## config.mk

```make
export PLATFORM = asap7
export DESIGN_NAME = seg7_scan_driver_flat
export DESIGN_NICKNAME = d
export VERILOG_FILES = /design/src/rtl/seg7_scan_driver_if.sv /design/src/rtl/seg7_scan_driver.sv /design/src/flat_wrapper.sv
export SDC_FILE = /design/constraint.sdc
export NUM_CORES = 1
export LEC_CHECK = 0
export ABC_CLOCK_PERIOD_IN_PS = 1380
export BUFFER_PORTS_ARGS = -buffer_cell BUFx2_ASAP7_75t_R
export CAP_MARGIN = 20
export CORE_MARGIN = 2.5
export CORE_UTILIZATION = 30
export CORNER = TC
export CTS_BUF_LIST = BUFx8_ASAP7_75t_R
export CTS_CLUSTER_SIZE = 28
export DETAILED_ROUTE_END_ITERATION = 10
export PLACE_DENSITY = 0.52
export SLEW_MARGIN = 30
export SYNTH_ARGS = -nofsm -noshare
export SYNTH_HDL_FRONTEND = slang
export SYNTH_SLANG_ARGS = --single-unit
```

## constraint.sdc

```tcl
# times in ps, capacitances in fF
create_clock -name clk -period 1380 [get_ports clk]
set_input_delay 345 -clock clk [delete_from_list [all_inputs] [get_ports clk]]
set_output_delay 345 -clock clk [all_outputs]
set_load 1 [all_outputs]
```

## src/rtl/seg7_scan_driver_if.sv

```systemverilog
// Host-side bundle for seg7_scan_driver: conversion request, status and latched BCD result.
interface seg7_scan_driver_if #(
  parameter int IN_W   = 14,
  parameter int DIGITS = 4
);
  logic [IN_W-1:0]     bin_in;
  logic                load;
  logic                busy;
  logic [4*DIGITS-1:0] bcd_out;
  logic                overflow;

  modport master (output bin_in, load, input busy, bcd_out, overflow);
  modport slave  (input bin_in, load, output busy, bcd_out, overflow);
endinterface

```

## src/rtl/seg7_scan_driver.sv

```systemverilog
// Sequential double-dabble binary-to-BCD converter with a multiplexed common-anode 7-seg scanner.
// Optional build macro SEG7_LZ_BLANK_EN enables leading-zero blanking on the display.
//
// state | meaning
// IDLE  | waiting for load, result held
// SHIFT | IN_W add-3/shift iterations
// DONE  | latch result and display register
module seg7_scan_driver #(
  parameter int IN_W        = 14,
  parameter int DIGITS      = 4,
  parameter int REFRESH_DIV = 100000
) (
  input  logic                clk,
  input  logic                rst,
  seg7_scan_driver_if.slave   bus,
  output logic [DIGITS-1:0]   anode,
  output logic [6:0]          cathode
);

  localparam int SW = 4 * (DIGITS + 1);
  localparam int CW = $clog2(IN_W);
  localparam int RW = $clog2(REFRESH_DIV);
  localparam int IW = (DIGITS > 1) ? $clog2(DIGITS) : 1;

  typedef enum logic [1:0] {IDLE, SHIFT, DONE} state_t;

  state_t              state, state_nxt;
  logic                start, shift_en, latch, busy;
  logic [CW-1:0]       cnt;
  logic [IN_W-1:0]     sh;
  logic [SW-1:0]       scr, scr_adj;
  logic [4*DIGITS-1:0] bcd_q, disp;
  logic                ovf_q, disp_ovf;
  logic [RW-1:0]       ref_cnt;
  logic [IW-1:0]       idx;
  logic [3:0]          cur_digit;
  logic [6:0]          seg_nxt;

  function automatic logic [6:0] seg_decode(input logic [3:0] d);
    case (d)
      4'd0:    seg_decode = 7'b0000001;
      4'd1:    seg_decode = 7'b1001111;
      4'd2:    seg_decode = 7'b0010010;
      4'd3:    seg_decode = 7'b0000110;
      4'd4:    seg_decode = 7'b1001100;
      4'd5:    seg_decode = 7'b0100100;
      4'd6:    seg_decode = 7'b0100000;
      4'd7:    seg_decode = 7'b0001111;
      4'd8:    seg_decode = 7'b0000000;
      4'd9:    seg_decode = 7'b0000100;
      default: seg_decode = 7'b1111111;
    endcase
  endfunction

  always_ff @(posedge clk or posedge rst) begin
    if (rst) state <= IDLE;
    else     state <= state_nxt;
  end

  always_comb begin
    state_nxt = state;
    case (state)
      IDLE:    if (bus.load) state_nxt = SHIFT;
      SHIFT:   if (cnt == '0) state_nxt = DONE;
      DONE:    state_nxt = IDLE;
      default: state_nxt = IDLE;
    endcase
  end

  always_comb begin
    start    = (state == IDLE) && bus.load;
    shift_en = (state == SHIFT);
    latch    = (state == DONE);
    busy     = (state != IDLE);
  end

  always_comb begin
    scr_adj = scr;
    for (int i = 0; i <= DIGITS; i++) begin
      if (scr[4*i +: 4] >= 4'd5) scr_adj[4*i +: 4] = scr[4*i +: 4] + 4'd3;
    end
  end

  always_ff @(posedge clk or posedge rst) begin
    if (rst) begin
      sh       <= '0;
      scr      <= '0;
      cnt      <= '0;
      bcd_q    <= '0;
      ovf_q    <= 1'b0;
      disp     <= '0;
      disp_ovf <= 1'b0;
    end else if (start) begin
      sh  <= bus.bin_in;
      scr <= '0;
      cnt <= CW'(IN_W - 1);
    end else if (shift_en) begin
      scr <= {scr_adj[SW-2:0], sh[IN_W-1]};
      sh  <= {sh[IN_W-2:0], 1'b0};
      if (cnt != '0) cnt <= cnt - CW'(1);
    end else if (latch) begin
      bcd_q    <= scr[4*DIGITS-1:0];
      ovf_q    <= (scr[SW-1 -: 4] != 4'd0);
      disp     <= scr[4*DIGITS-1:0];
      disp_ovf <= (scr[SW-1 -: 4] != 4'd0);
    end
  end

  assign bus.busy     = busy;
  assign bus.bcd_out  = bcd_q;
  assign bus.overflow = ovf_q;

  assign cur_digit = disp[{idx, 2'b00} +: 4];

`ifdef SEG7_LZ_BLANK_EN
  logic shown;
  // A digit is shown if it or any more significant digit is nonzero; digit 0 always shown.
  always_comb begin
    shown = (idx == '0);
    for (int i = 0; i < DIGITS; i++) begin
      if ((IW'(i) >= idx) && (disp[4*i +: 4] != 4'd0)) shown = 1'b1;
    end
  end

  always_comb begin
    if (disp_ovf)   seg_nxt = 7'b1111110;
    else if (shown) seg_nxt = seg_decode(cur_digit);
    else            seg_nxt = 7'b1111111;
  end
`else
  always_comb begin
    if (disp_ovf) seg_nxt = 7'b1111110;
    else          seg_nxt = seg_decode(cur_digit);
  end
`endif

  // anode and cathode share one register stage so segments never lead the digit enable.
  always_ff @(posedge clk or posedge rst) begin
    if (rst) begin
      ref_cnt <= '0;
      idx     <= '0;
      anode   <= '1;
      cathode <= 7'b1111111;
    end else begin
      if (ref_cnt == RW'(REFRESH_DIV - 1)) begin
        ref_cnt <= '0;
        idx     <= (idx == IW'(DIGITS - 1)) ? '0 : idx + IW'(1);
      end else begin
        ref_cnt <= ref_cnt + RW'(1);
      end
      anode   <= ~(DIGITS'(1) << idx);
      cathode <= seg_nxt;
    end
  end

endmodule

```

## src/flat_wrapper.sv

```systemverilog
// flat-port wrapper written by rule: the top's interface ports become plain ports
module seg7_scan_driver_flat 
#(
  parameter int IN_W        = 14,
  parameter int DIGITS      = 4,
  parameter int REFRESH_DIV = 100000
)
  (clk, rst, anode, cathode, bus_bin_in, bus_load, bus_busy, bus_bcd_out, bus_overflow);
  seg7_scan_driver_if #(.IN_W(IN_W), .DIGITS(DIGITS)) bus_i ();
  input  logic clk;
  input  logic rst;
  output logic [DIGITS-1:0] anode;
  output logic [6:0] cathode;
  input wire logic [$bits(bus_i.bin_in)-1:0] bus_bin_in;
  input wire logic [$bits(bus_i.load)-1:0] bus_load;
  output wire logic [$bits(bus_i.busy)-1:0] bus_busy;
  output wire logic [$bits(bus_i.bcd_out)-1:0] bus_bcd_out;
  output wire logic [$bits(bus_i.overflow)-1:0] bus_overflow;
  assign bus_i.bin_in = bus_bin_in;
  assign bus_i.load = bus_load;
  assign bus_busy = bus_i.busy;
  assign bus_bcd_out = bus_i.bcd_out;
  assign bus_overflow = bus_i.overflow;
  seg7_scan_driver #(.IN_W(IN_W), .DIGITS(DIGITS), .REFRESH_DIV(REFRESH_DIV)) u_core (.clk(clk), .rst(rst), .bus(bus_i), .anode(anode), .cathode(cathode));
endmodule
```

Word level (Yosys, flattened, before mapping)
Memories as Yosys holds them, arrays and structs flattened.
Cells that the tools add are included.

cells by class
  $add $sub $neg = 8
  $lt $le $gt $ge = 5
  eq/ne operators = 6
  shifts and indexed selects = 2
  mux-type cells = 18
  bitwise logic cells = 3
  reduce and logical (&&, ||, !) cells = 11

operators by type and width
  cell                                                               count
  2-to-1 mux 20 bit                                                  2
  2-to-1 mux 14 bit                                                  2
  2-to-1 mux 4 bit                                                   7
  greater-or-equal comparator 4 x 3 -> 1 bit, second input constant  5
  adder 17 x 1 -> 17 bit, second input constant                      1
  == test 17 bit, second input constant                              1
  2-to-1 mux 17 bit                                                  1
  adder 4 x 2 -> 4 bit, second input constant                        4
  variable part select 16 x 5 -> 4 bit                               1
  nonzero test 4 bit                                                 2
  2-to-1 mux 7 bit                                                   1
  2-to-1 mux 2 bit                                                   3
  nonzero test 2 bit                                                 3
  == test 2 bit, second input constant                               2
  logical NOT 4 bit                                                  1
  inequality test 2 bit, second input constant                       2
  inverter 4 bit                                                     1
  one-hot mux 2 bit (2 select lines)                                 1
  AND reduction 2 bit                                                2
  left shift 1 x 2 -> 4 bit, first input constant                    1
  subtractor 4 x 1 -> 4 bit, second input constant                   1
  adder 3 x 2 -> 3 bit, second input constant                        1
  2-to-1 mux 3 bit                                                   1
  AND reduction 3 bit                                                1
  5 further kinds                                                    6

word-level totals
  register bits after elaboration = 87
  bits in read-only memories = 112
  bits of input ports = 17
  output and inout port bits = 29
  word-level logic and storage cells = 64
  memories = 1

memory list
  name             depth  bits a word  rd ports  clocked after memory_dff  wr ports  line                    source
  (no name shown)  16     7            1         0                         0         seg7_scan_driver.sv:40  case (d)

Longest topological paths before layout
Gate-level depths: netlist of the first run.

  word-level depth = 4
  depth in mapped cells = 7
  depth with buffers taken out = 5

Worst setup path before layout of the first run
No wires, ideal clock.

  path type = input to register
  from = in bus_load
  to = reg u_core.scr[19]
  setup time = 28.2 ps
  data arrival time = 477.3 ps
  required time = 1351.8 ps
  slack = 874.5 ps
  cell stages on the path = 6
  path buffers = 1
  path through = AND3x1 -> INVx1 -> AND2x2 -> BUFx2 -> NOR2x1 -> OAI21x1

between the ends
  word-level cells in the longest chain between the ends = 2
  elaborated cells between the ends (all ways) = 3
  classes of those cells = mux (1); reduce/logical (2)

ends and longest elaborated chain
  item                                                            line                    source
  start: declaration                                              flat_wrapper.sv:15      input wire logic [$bits(bus_i.load)-1:0] bus_load;
  logical AND 1 bit *                                             seg7_scan_driver.sv:71  start = (state == IDLE) && bus.load;
  2-to-1 mux 20 bit / nonzero test 2 bit (equally long branches)  --
  end signal: assignment                                          seg7_scan_driver.sv:98  scr <= {scr_adj[SW-2:0], sh[IN_W-1]};
  end: declaration                                                seg7_scan_driver.sv:31  logic [SW-1:0] scr, scr_adj;

Mark *: on every way between the ends. The rest lies on a longest branch, timed or not.
A chain may end at the register's enable or synchronous reset.

Final worst setup path of the first run
  from = in bus_load
  to = reg u_core.scr[9]

Same word-level chain as after synthesis.

==> results of run 1 <==
==> cell families (layout without fill, tap and decap cells) <==
| group | after synthesis | count (layout) | synth area share, % |
|---|---|---|---|
| AOI/OAI and AO/OA | 129 | 129 | 22.8 |
| and+or+nand+nor | 121 | 121 | 16.1 |
| buffers and inverters | 92 | 127 | 7.38 |
| DFF | 87 | 87 | 49.4 |
| xor gates and xnor gates | 18 | 18 | 4.34 |
| other | 1 | 87 | 0.0655 |
==> cell usage in the layout, fill, tap and decap left out, types with 2 or more instances in the layout <==
| master | instances |
|---|---|
| XOR2x2 | 7 |
| AO211x2 | 8 |
| INVx2 | 2 |
| OAI21x1 | 16 |
| INVx6 | 2 |
| OA21x2 | 23 |
| BUFx6f | 2 |
| BUFx3 | 2 |
| AO221x1 | 2 |
| BUFx8 | 9 |
| INVx3 | 2 |
| AO21x1 | 38 |
| AND3x1 | 11 |
| NOR2x1 | 19 |
| DFFASRHQNx1 | 87 |
| AND4x1 | 4 |
| OR5x1 | 2 |
| OR3x1 | 27 |
| OR4x1 | 2 |
| AO32x1 | 16 |
| BUFx2 | 45 |
| AND2x2 | 14 |
| INVx1 | 61 |
| TIEHIx1 | 87 |
| OA211x2 | 10 |
| OR2x2 | 6 |
| AO22x1 | 2 |
| NAND2x1 | 36 |
| AOI211x1 | 6 |
| XNOR2x2 | 10 |
| OAI22x1 | 6 |
==> critical path, cell delays in order <==
cell,delay [ps]
BUFx2,14
AND3x1,85
INVx1,36
AND2x2,61
AO32x1,48
==> registers in the layout, summed over array words and instances (netlist names) <==
name and count:
u_core.scr 20, u_core.anode 4, u_core.idx 2, u_core.cnt 4, u_core.bus.overflow 1, u_core.cathode 7
u_core.ref_cnt 17, u_core.disp 16, u_core.sh 14, u_core.state 2
==> layout make-up <==
class / instances / area, um^2
repair buffers: 49 / 3.75
clock inverters: 7 / 0.598
flip-flops and latches: 87 / 33.0
well taps: 108 / 3.15
clock buffers: 9 / 1.57
tie cells: 87 / 3.81
inverters: 62 / 2.76
fillers: 1045 / 139
multi-input cells: 268 / 28.9
==> worst max path at each step <==
stage	cells after the start	from	slack, ps	end
after floorplan	1	rst	686	u_core.anode[0]
after global placement	5	bus_load	777	u_core.scr[5]
after detailed placement	6	bus_load	775	u_core.scr[19]
after CTS	5	bus_load	835	u_core.scr[9]
after global routing	5	bus_load	822	u_core.scr[9]
final	5	bus_load	832	u_core.scr[9]
==> where the power goes <==
group	leakage (uW)	internal, uW	switching [uW]
registers	0.0144	101	24.5
clock network	0.00284	24.6	28.3
logic	0.0325	75.1	72.5
total	0.0497	200	125
==> stage by stage <==
step	setup WS, ps	area (um^2)
after floorplan	686	70.6
after global placement	777	75.0
after detailed placement	775	75.3
after CTS	835	77.5
after global routing	822	77.5
final	832	77.5
==> layer usage <==
layer	up-vias	GRT usage (%)	routed length (um)
M1	1654	-	-
M2	2460	8.72	500
M3	162	7.86	627
M4	37	1.81	105
M5	0	1.37	49
M6	0	0	0
M7	-	0	0
==> impl_metrics.json, run 1 <==
{
  "die_height_um": 19.9,
  "end_kind": "register",
  "ys_ff_latch": 87,
  "fmax_ghz": 1.82,
  "min_period_over_period_pct": 39.7,
  "required_ps": 1429,
  "fin_crit_ps": 548,
  "tns_ps": 0,
  "fin_hold_ws_ps": 58.9,
  "cts.path.max_buffers": 2,
  "worst_pin_slew_ps": 187,
  "fin_nets": 581,
  "setup_violations": 0,
  "yosys-top-cells-count": "87 x DFFASRHQNx1, 61 x INVx1, 38 x AO21x1, 36 x NAND2x1, 29 x BUFx2",
  "hold_viol": 0,
  "cts_tree": "built",
  "synthDominantCellAreaShare_pct": 49.4,
  "yosys_warnings": 1,
  "diodes": 0,
  "synth-seq-area-share_pct": 49.4,
  "reg2reg_slack_ps": 976,
  "clkTransAtPathRegs_ps": 17,
  "synth_area_leaders": "DFFASRHQNx1 49%, AO21x1 5.0%, NAND2x1 4.7%",
  "cts_setup_buffers": 0,
  "critPathMaxFanout": 25,
  "drc": 0,
  "slew_headroom_pct": 41.5,
  "power_uw": 326,
  "totalWireLength_um": 1280,
  "die-width_um": 19.9,
  "drive_gt1_share_pct": 25.7,
  "numPlacedInstances": 661,
  "cp.arrival_ps": 597,
  "synth.most_common_cell": "DFFASRHQNx1",
  "start_kind": "input port",
  "grt_pass1_vias": 3966,
  "synth_cell_type_count": 30,
  "synth-main-ff-cell": "DFFASRHQNx1",
  "initial_utilization_pct": 30.9,
  "final_util_pct": 35.8,
  "dp_hpwl_um": 948,
  "drt-vias-per-instance": 6.37,
  "min_path_type": "reg2reg",
  "ant_nets": 0,
  "wl_per_cell_um": 1.90,
  "htree_levels": 3,
  "gp_congestion": 0.533,
  "portBuffers": 45,
  "clock_sinks": 87,
  "grt-ovfl-total": 0,
  "grt_pass1_wl_um": 2070,
  "crit_type": "in2reg",
  "r2r-end": "u_core.scr[19]",
  "vdd_ir_drop_max_mv": 0.938,
  "syn_area_um2": 66.8,
  "synth.largest_area_cell": "DFFASRHQNx1",
  "rr_worst_depth": 5,
  "clk_latency_ps": 57,
  "num_rows": 54,
  "hold_buffers": 0,
  "powerDensity_nw_per_um2": 4210,
  "coreArea_um2": 217,
  "outcome": "finished, final reports clean",
  "final.setup_skew_ps": 4.57,
  "drtPass1Iterations": 4,
  "rsz0062_at_grt": "false",
  "grtUsageTotal_pct": 4.04,
  "syn2layout_area_growth_pct": 16.0,
  "cts_inserted_buffers": 9,
  "cts.repair.resized": 0,
  "synth_cells": 448,
  "min_from": "u_core.sh[13]",
  "async_flop_share_pct": 100,
  "grt_max_degree": 50,
  "max-cap-violations": 0,
  "holdPathStages": 1,
  "drt_iter0_markers": 111,
  "min_to": "u_core.scr[0]",
  "syn_area_per_cell_um2": 0.149,
  "io_pins": 46,
  "die-area_um2": 397,
  "slew_violations": 0,
  "p_leak_uw": 0.0497,
  "route.vias.total": 4313,
  "cts-root-buf": "BUFx8",
  "finalNonFillerCells": 677,
  "reg2reg_from": "u_core.state[0]"
}
Power figures use the tool's default switching activity.
==> inputs of run 2 (changes only) <==
ABC_CLOCK_PERIOD_IN_PS = 560   (was 1380)
clock period = 560 ps   (was 1380 ps; I/O delays follow)
==> run 2 against run 1 <==
Routed wire length up 1.6%; clock power increased by 150%; hold slack got worse by 1.6 ps; critical endpoint is now bus_busy; die area stayed put; worst setup slack lost 650 ps; global-route usage hardly changed.
==> impl_metrics.json, run 2 (same netlist as run 1, synthesis figures left out) <==
{
  "tns_ps": 0,
  "final_area_um2": 78.4,
  "io_pins": 46,
  "final_cell_mix": "87 x DFFASRHQNx1, 87 x TIEHIx1, 60 x INVx1",
  "setup_violations": 0,
  "fin_nets": 585,
  "die-width_um": 19.9,
  "drc": 0,
  "min_period_over_period_pct": 67.2,
  "cp.arrival_ps": 236,
  "coreArea_um2": 217,
  "drtPass1Iterations": 4,
  "end_kind": "output port",
  "vdd_ir_drop_max_mv": 2.65,
  "switching_share_pct": 38.5,
  "grtUsageTotal_pct": 4.06,
  "diodes": 0,
  "powerDensity_nw_per_um2": 10300,
  "slew_headroom_pct": 48.8,
  "seq_power_share_pct": 38.6,
  "top_layer_used": "M5",
  "die-area_um2": 397,
  "cts_inserted_buffers": 9,
  "fmax_ghz": 2.66,
  "outcome": "finished, final reports clean",
  "cts_tree": "built",
  "numPlacedInstances": 661,
  "grt_max_degree": 65,
  "required_ps": 420,
  "worst_pin_slew_ps": 164,
  "wl_per_cell_um": 1.92,
  "drt_iter0_markers": 108,
  "totalWireLength_um": 1310,
  "cts.repair.resized": 0,
  "max-cap-violations": 0,
  "wl_m4_um": 116,
  "hold_buffers": 0,
  "critPathMaxFanout": 22,
  "drt-vias-per-instance": 6.36,
  "htree_levels": 3,
  "clk_latency_ps": 56,
  "start_kind": "register",
  "grt_pass1_vias": 4002,
  "rsz0062_at_grt": "false",
  "clkTransAtPathRegs_ps": 18,
  "largest_reg_flops": 20,
  "final.setup_skew_ps": 3.88,
  "p_leak_uw": 0.0508,
  "regMostFlops": "u_core.scr",
  "cts_setup_buffers": 0,
  "slew_violations": 0,
  "reg_top3": "u_core.scr x20, u_core.ref_cnt x17, u_core.disp x16",
  "cts-root-buf": "BUFx8",
  "cts.path.max_buffers": 2,
  "slowest_delay_ps": 123,
  "drive_gt1_share_pct": 26.4,
  "min_path_type": "reg2reg",
  "wl_m2_um": 522,
  "wl_m3_um": 621,
  "place_area_um2": 75.2,
  "p_sw_uw": 310,
  "gp_congestion": 0.529,
  "syn2layout_area_growth_pct": 17.3,
  "slowest_stage": "DFFASRHQNx1",
  "clock_sinks": 87,
  "hold_viol": 0,
  "initial_utilization_pct": 30.9,
  "dp_hpwl_um": 946,
  "num_rows": 54,
  "finalNonFillerCells": 681,
  "portBuffers": 45,
  "cp_cell_sequence": "NAND2x1 -> BUFx2",
  "ant_nets": 0,
  "die_height_um": 19.9,
  "crit_type": "reg2out",
  "clkPwrFrac_pct": 16.1,
  "fin_crit_ps": 376,
  "grt-ovfl-total": 0,
  "pwr-share-comb_pct": 45.3,
  "grt_pass1_wl_um": 2070,
  "power_uw": 806,
  "power.internal_uw": 496,
  "route.vias.total": 4334,
  "n_fill_cell": 1070
}
[run 2: layer usage]
layer | GRT usage, % | up-vias
M7 | 0 | -
M6 | 0 | 0
M5 | 1.08 | 0
M4 | 1.86 | 37
M3 | 7.66 | 191
M2 | 9.23 | 2444
M1 | - | 1662
[run 2: per-stage QoR]
step	setup WS, ps	hold slack, ps	utilization (%)
2_1_floorplan	70.6	55.2	-
3_3_place_gp	201	57.5	34.7
3_5_place_dp	192	58.1	34.7
4_1_cts	184	57.6	35.8
5_1_grt	172	60.0	36.2
6_report	184	57.2	36.2
[run 2: path summary, 6_finish.rpt]
check | cells after the start | end | startpoint | slack [ps]
worst max-delay path | 2 | bus_busy | u_core.state[1] | 184
worst min-delay path | 1 | u_core.scr[0] | u_core.sh[13] | 57
worst max register to register | 5 | u_core.cathode[0] | u_core.idx[0] | 188
worst min register to register | 1 | u_core.scr[0] | u_core.sh[13] | 57
max in group asynchronous | 4 | u_core.disp[6] | rst | 364
min in group asynchronous | 2 | u_core.ref_cnt[4] | rst | 96
[run 2: power groups by stage]
stage / registers [uW] / clock network, uW / logic (uW)
2_1_floorplan: 292 / 0 / 331
3_3_place_gp: 315 / 0 / 364
3_5_place_dp: 316 / 0 / 367
4_1_cts: 311 / 133 / 368
5_1_grt: 316 / 139 / 389
6_report: 311 / 130 / 365
[run 2: cell type report]
type	count	area, um^2	area share [%]
Timing Repair Buffer	53	4.51	5.75
Inverter	62	2.76	3.51
Multi-Input combinational cell	268	28.9	36.8
Clock buffer	9	1.57	2.01
Clock inverter	7	0.773	0.985
Tap cell	108	3.15	4.02
Tie cell	87	3.81	4.85
Sequential cell	87	33.0	42.1
[run 2: worst max-delay path, delay by kind of cell, from the launching register on]
family	cells	cell delay, ps
buffers and inverters	1	25
DFF	1	123
and+or+nand+nor	1	29
==> inputs of run 3 (changes only) <==
ABC_CLOCK_PERIOD_IN_PS = 330   (was 560)
PLACE_DENSITY = 0.54   (was 0.52)
clock period = 330 ps   (was 560 ps; I/O delays follow)
==> run 3 against run 2 <==
Non-clock buffer count is 8 higher; total power is 71% higher; hold slack worse by 9.4 ps; combinational power is 71% higher; utilization is 0.11 points higher; clock skew is 0.73 ps lower; sequential share of layout area is 0.13 points lower; largest cell class unchanged.
==> impl_metrics.json, run 3 (same netlist as run 1, synthesis figures left out) <==
{
  "outcome": "finished, final reports clean",
  "cp_cell_sequence": "OR5x1 -> OR5x1 -> BUFx3 -> OR3x1 -> XOR2x2",
  "htree_levels": 3,
  "fin_crit_ps": 300,
  "regMostFlops": "u_core.scr",
  "wl_m4_um": 106,
  "drt-vias-per-instance": 6.39,
  "setup_violations": 0,
  "min_path_type": "in2reg",
  "drive_gt1_share_pct": 27.4,
  "wl_m2_um": 518,
  "clk_latency_ps": 54,
  "rsz0062_at_grt": "false",
  "initial_utilization_pct": 30.9,
  "grt_pass1_wl_um": 2050,
  "hold_viol": 0,
  "hold_buffers": 0,
  "top_layer_used": "M5",
  "vdd_ir_drop_max_mv": 4.41,
  "reg2reg_slack_ps": 30,
  "slowest_delay_ps": 69,
  "clock_sinks": 87,
  "num_rows": 54,
  "cts_inserted_buffers": 9,
  "totalWireLength_um": 1290,
  "start_kind": "register",
  "fmax_ghz": 3.33,
  "max-cap-violations": 0,
  "largest_reg_flops": 20,
  "min_to": "u_core.sh[0]",
  "die-area_um2": 397,
  "powerDensity_nw_per_um2": 17500,
  "route.vias.total": 4401,
  "die_height_um": 19.9,
  "gp_congestion": 0.533,
  "cp_num_buf_inv": 1,
  "slew_violations": 0,
  "drtPass1Iterations": 4,
  "syn2layout_area_growth_pct": 17.7,
  "holdPathStages": 2,
  "drc": 0,
  "grt_pass1_vias": 4039,
  "tns_ps": 0,
  "final.setup_skew_ps": 3.16,
  "wl_per_cell_um": 1.87,
  "min_from": "bus_bin_in[0]",
  "crit_type": "reg2reg",
  "ant_nets": 0,
  "coreArea_um2": 217,
  "slew_headroom_pct": 54.2,
  "cts_tree": "built",
  "place_area_um2": 76.4,
  "critPathMaxFanout": 4,
  "cts.path.max_buffers": 2,
  "clkTransAtPathRegs_ps": 17,
  "dp_hpwl_um": 964,
  "slowest_stage": "DFFASRHQNx1",
  "final_cell_mix": "87 x DFFASRHQNx1, 87 x TIEHIx1, 60 x INVx1",
  "grtUsageTotal_pct": 3.98,
  "end_kind": "register",
  "rr_worst_depth": 5,
  "critPathTopFamily": "simple AND/OR/NAND/NOR gates",
  "worst_pin_slew_ps": 147,
  "crit_top_cell": "OR5x1",
  "r2r-end": "u_core.ref_cnt[11]",
  "die-width_um": 19.9,
  "p_leak_uw": 0.0518,
  "reg2reg_from": "u_core.ref_cnt[2]",
  "portBuffers": 45,
  "cts_setup_buffers": 0,
  "wl_m3_um": 628,
  "final_area_um2": 78.7,
  "required_ps": 369,
  "reg_top3": "u_core.scr x20, u_core.ref_cnt x17, u_core.disp x16",
  "grt-ovfl-total": 0,
  "drt_iter0_markers": 90,
  "cp.arrival_ps": 339,
  "min_period_over_period_pct": 90.9,
  "diodes": 0,
  "fin_nets": 593,
  "cts-root-buf": "BUFx8",
  "grt_max_degree": 41,
  "io_pins": 46,
  "final_util_pct": 36.3,
  "cts.repair.resized": 0
}
-- run 3: layout make-up --
class | count | area, um^2
tie | 87 | 3.81
multi-input combinational | 268 | 28.9
timing repair buffer | 61 | 4.80
sequential | 87 | 33.0
tap | 108 | 3.15
fill | 1049 | 138
inverter | 62 | 2.76
clock buffer | 11 | 1.92
clock inverter | 5 | 0.379
-- run 3: power by group --
group / internal (uW) / total, uW / switching [uW]
sequential: 421 / 523 / 101
combinational: 320 / 624 / 304
clock: 119 / 232 / 113
-- run 3: worst max path at each step --
stage / end / startpoint / cells after the start / slack [ps]
final: u_core.ref_cnt[11] / u_core.ref_cnt[2] / 5 / 30
after global routing: u_core.ref_cnt[11] / u_core.ref_cnt[3] / 5 / 23
after CTS: u_core.ref_cnt[11] / u_core.ref_cnt[3] / 5 / 30
after detailed placement: u_core.ref_cnt[14] / u_core.ref_cnt[3] / 5 / 32
after global placement: u_core.ref_cnt[14] / u_core.ref_cnt[2] / 5 / 34
after floorplan: u_core.ref_cnt[14] / u_core.ref_cnt[0] / 6 / 13
-- run 3: per-layer routing --
layer | vias to the layer above | GRT usage, %
M1 | 1678 | -
M5 | 0 | 1.15
M2 | 2494 | 8.86
M7 | - | 0
M4 | 35 | 1.53
M3 | 194 | 7.87
M6 | 0 | 0
-- run 3: per-stage QoR --
step / hold WS [ps] / total power [uW] / cells / setup slack, ps
6_report: 47.9 / 1380 / 689 / 30.1
4_1_cts: 45.8 / 1390 / 689 / 30.1
5_1_grt: 45.1 / 1440 / 689 / 22.6
3_5_place_dp: 59.3 / 1160 / 673 / 32.1
2_1_floorplan: 55.2 / 1060 / 534 / 13.0
3_3_place_gp: 58.6 / 1160 / 673 / 33.7
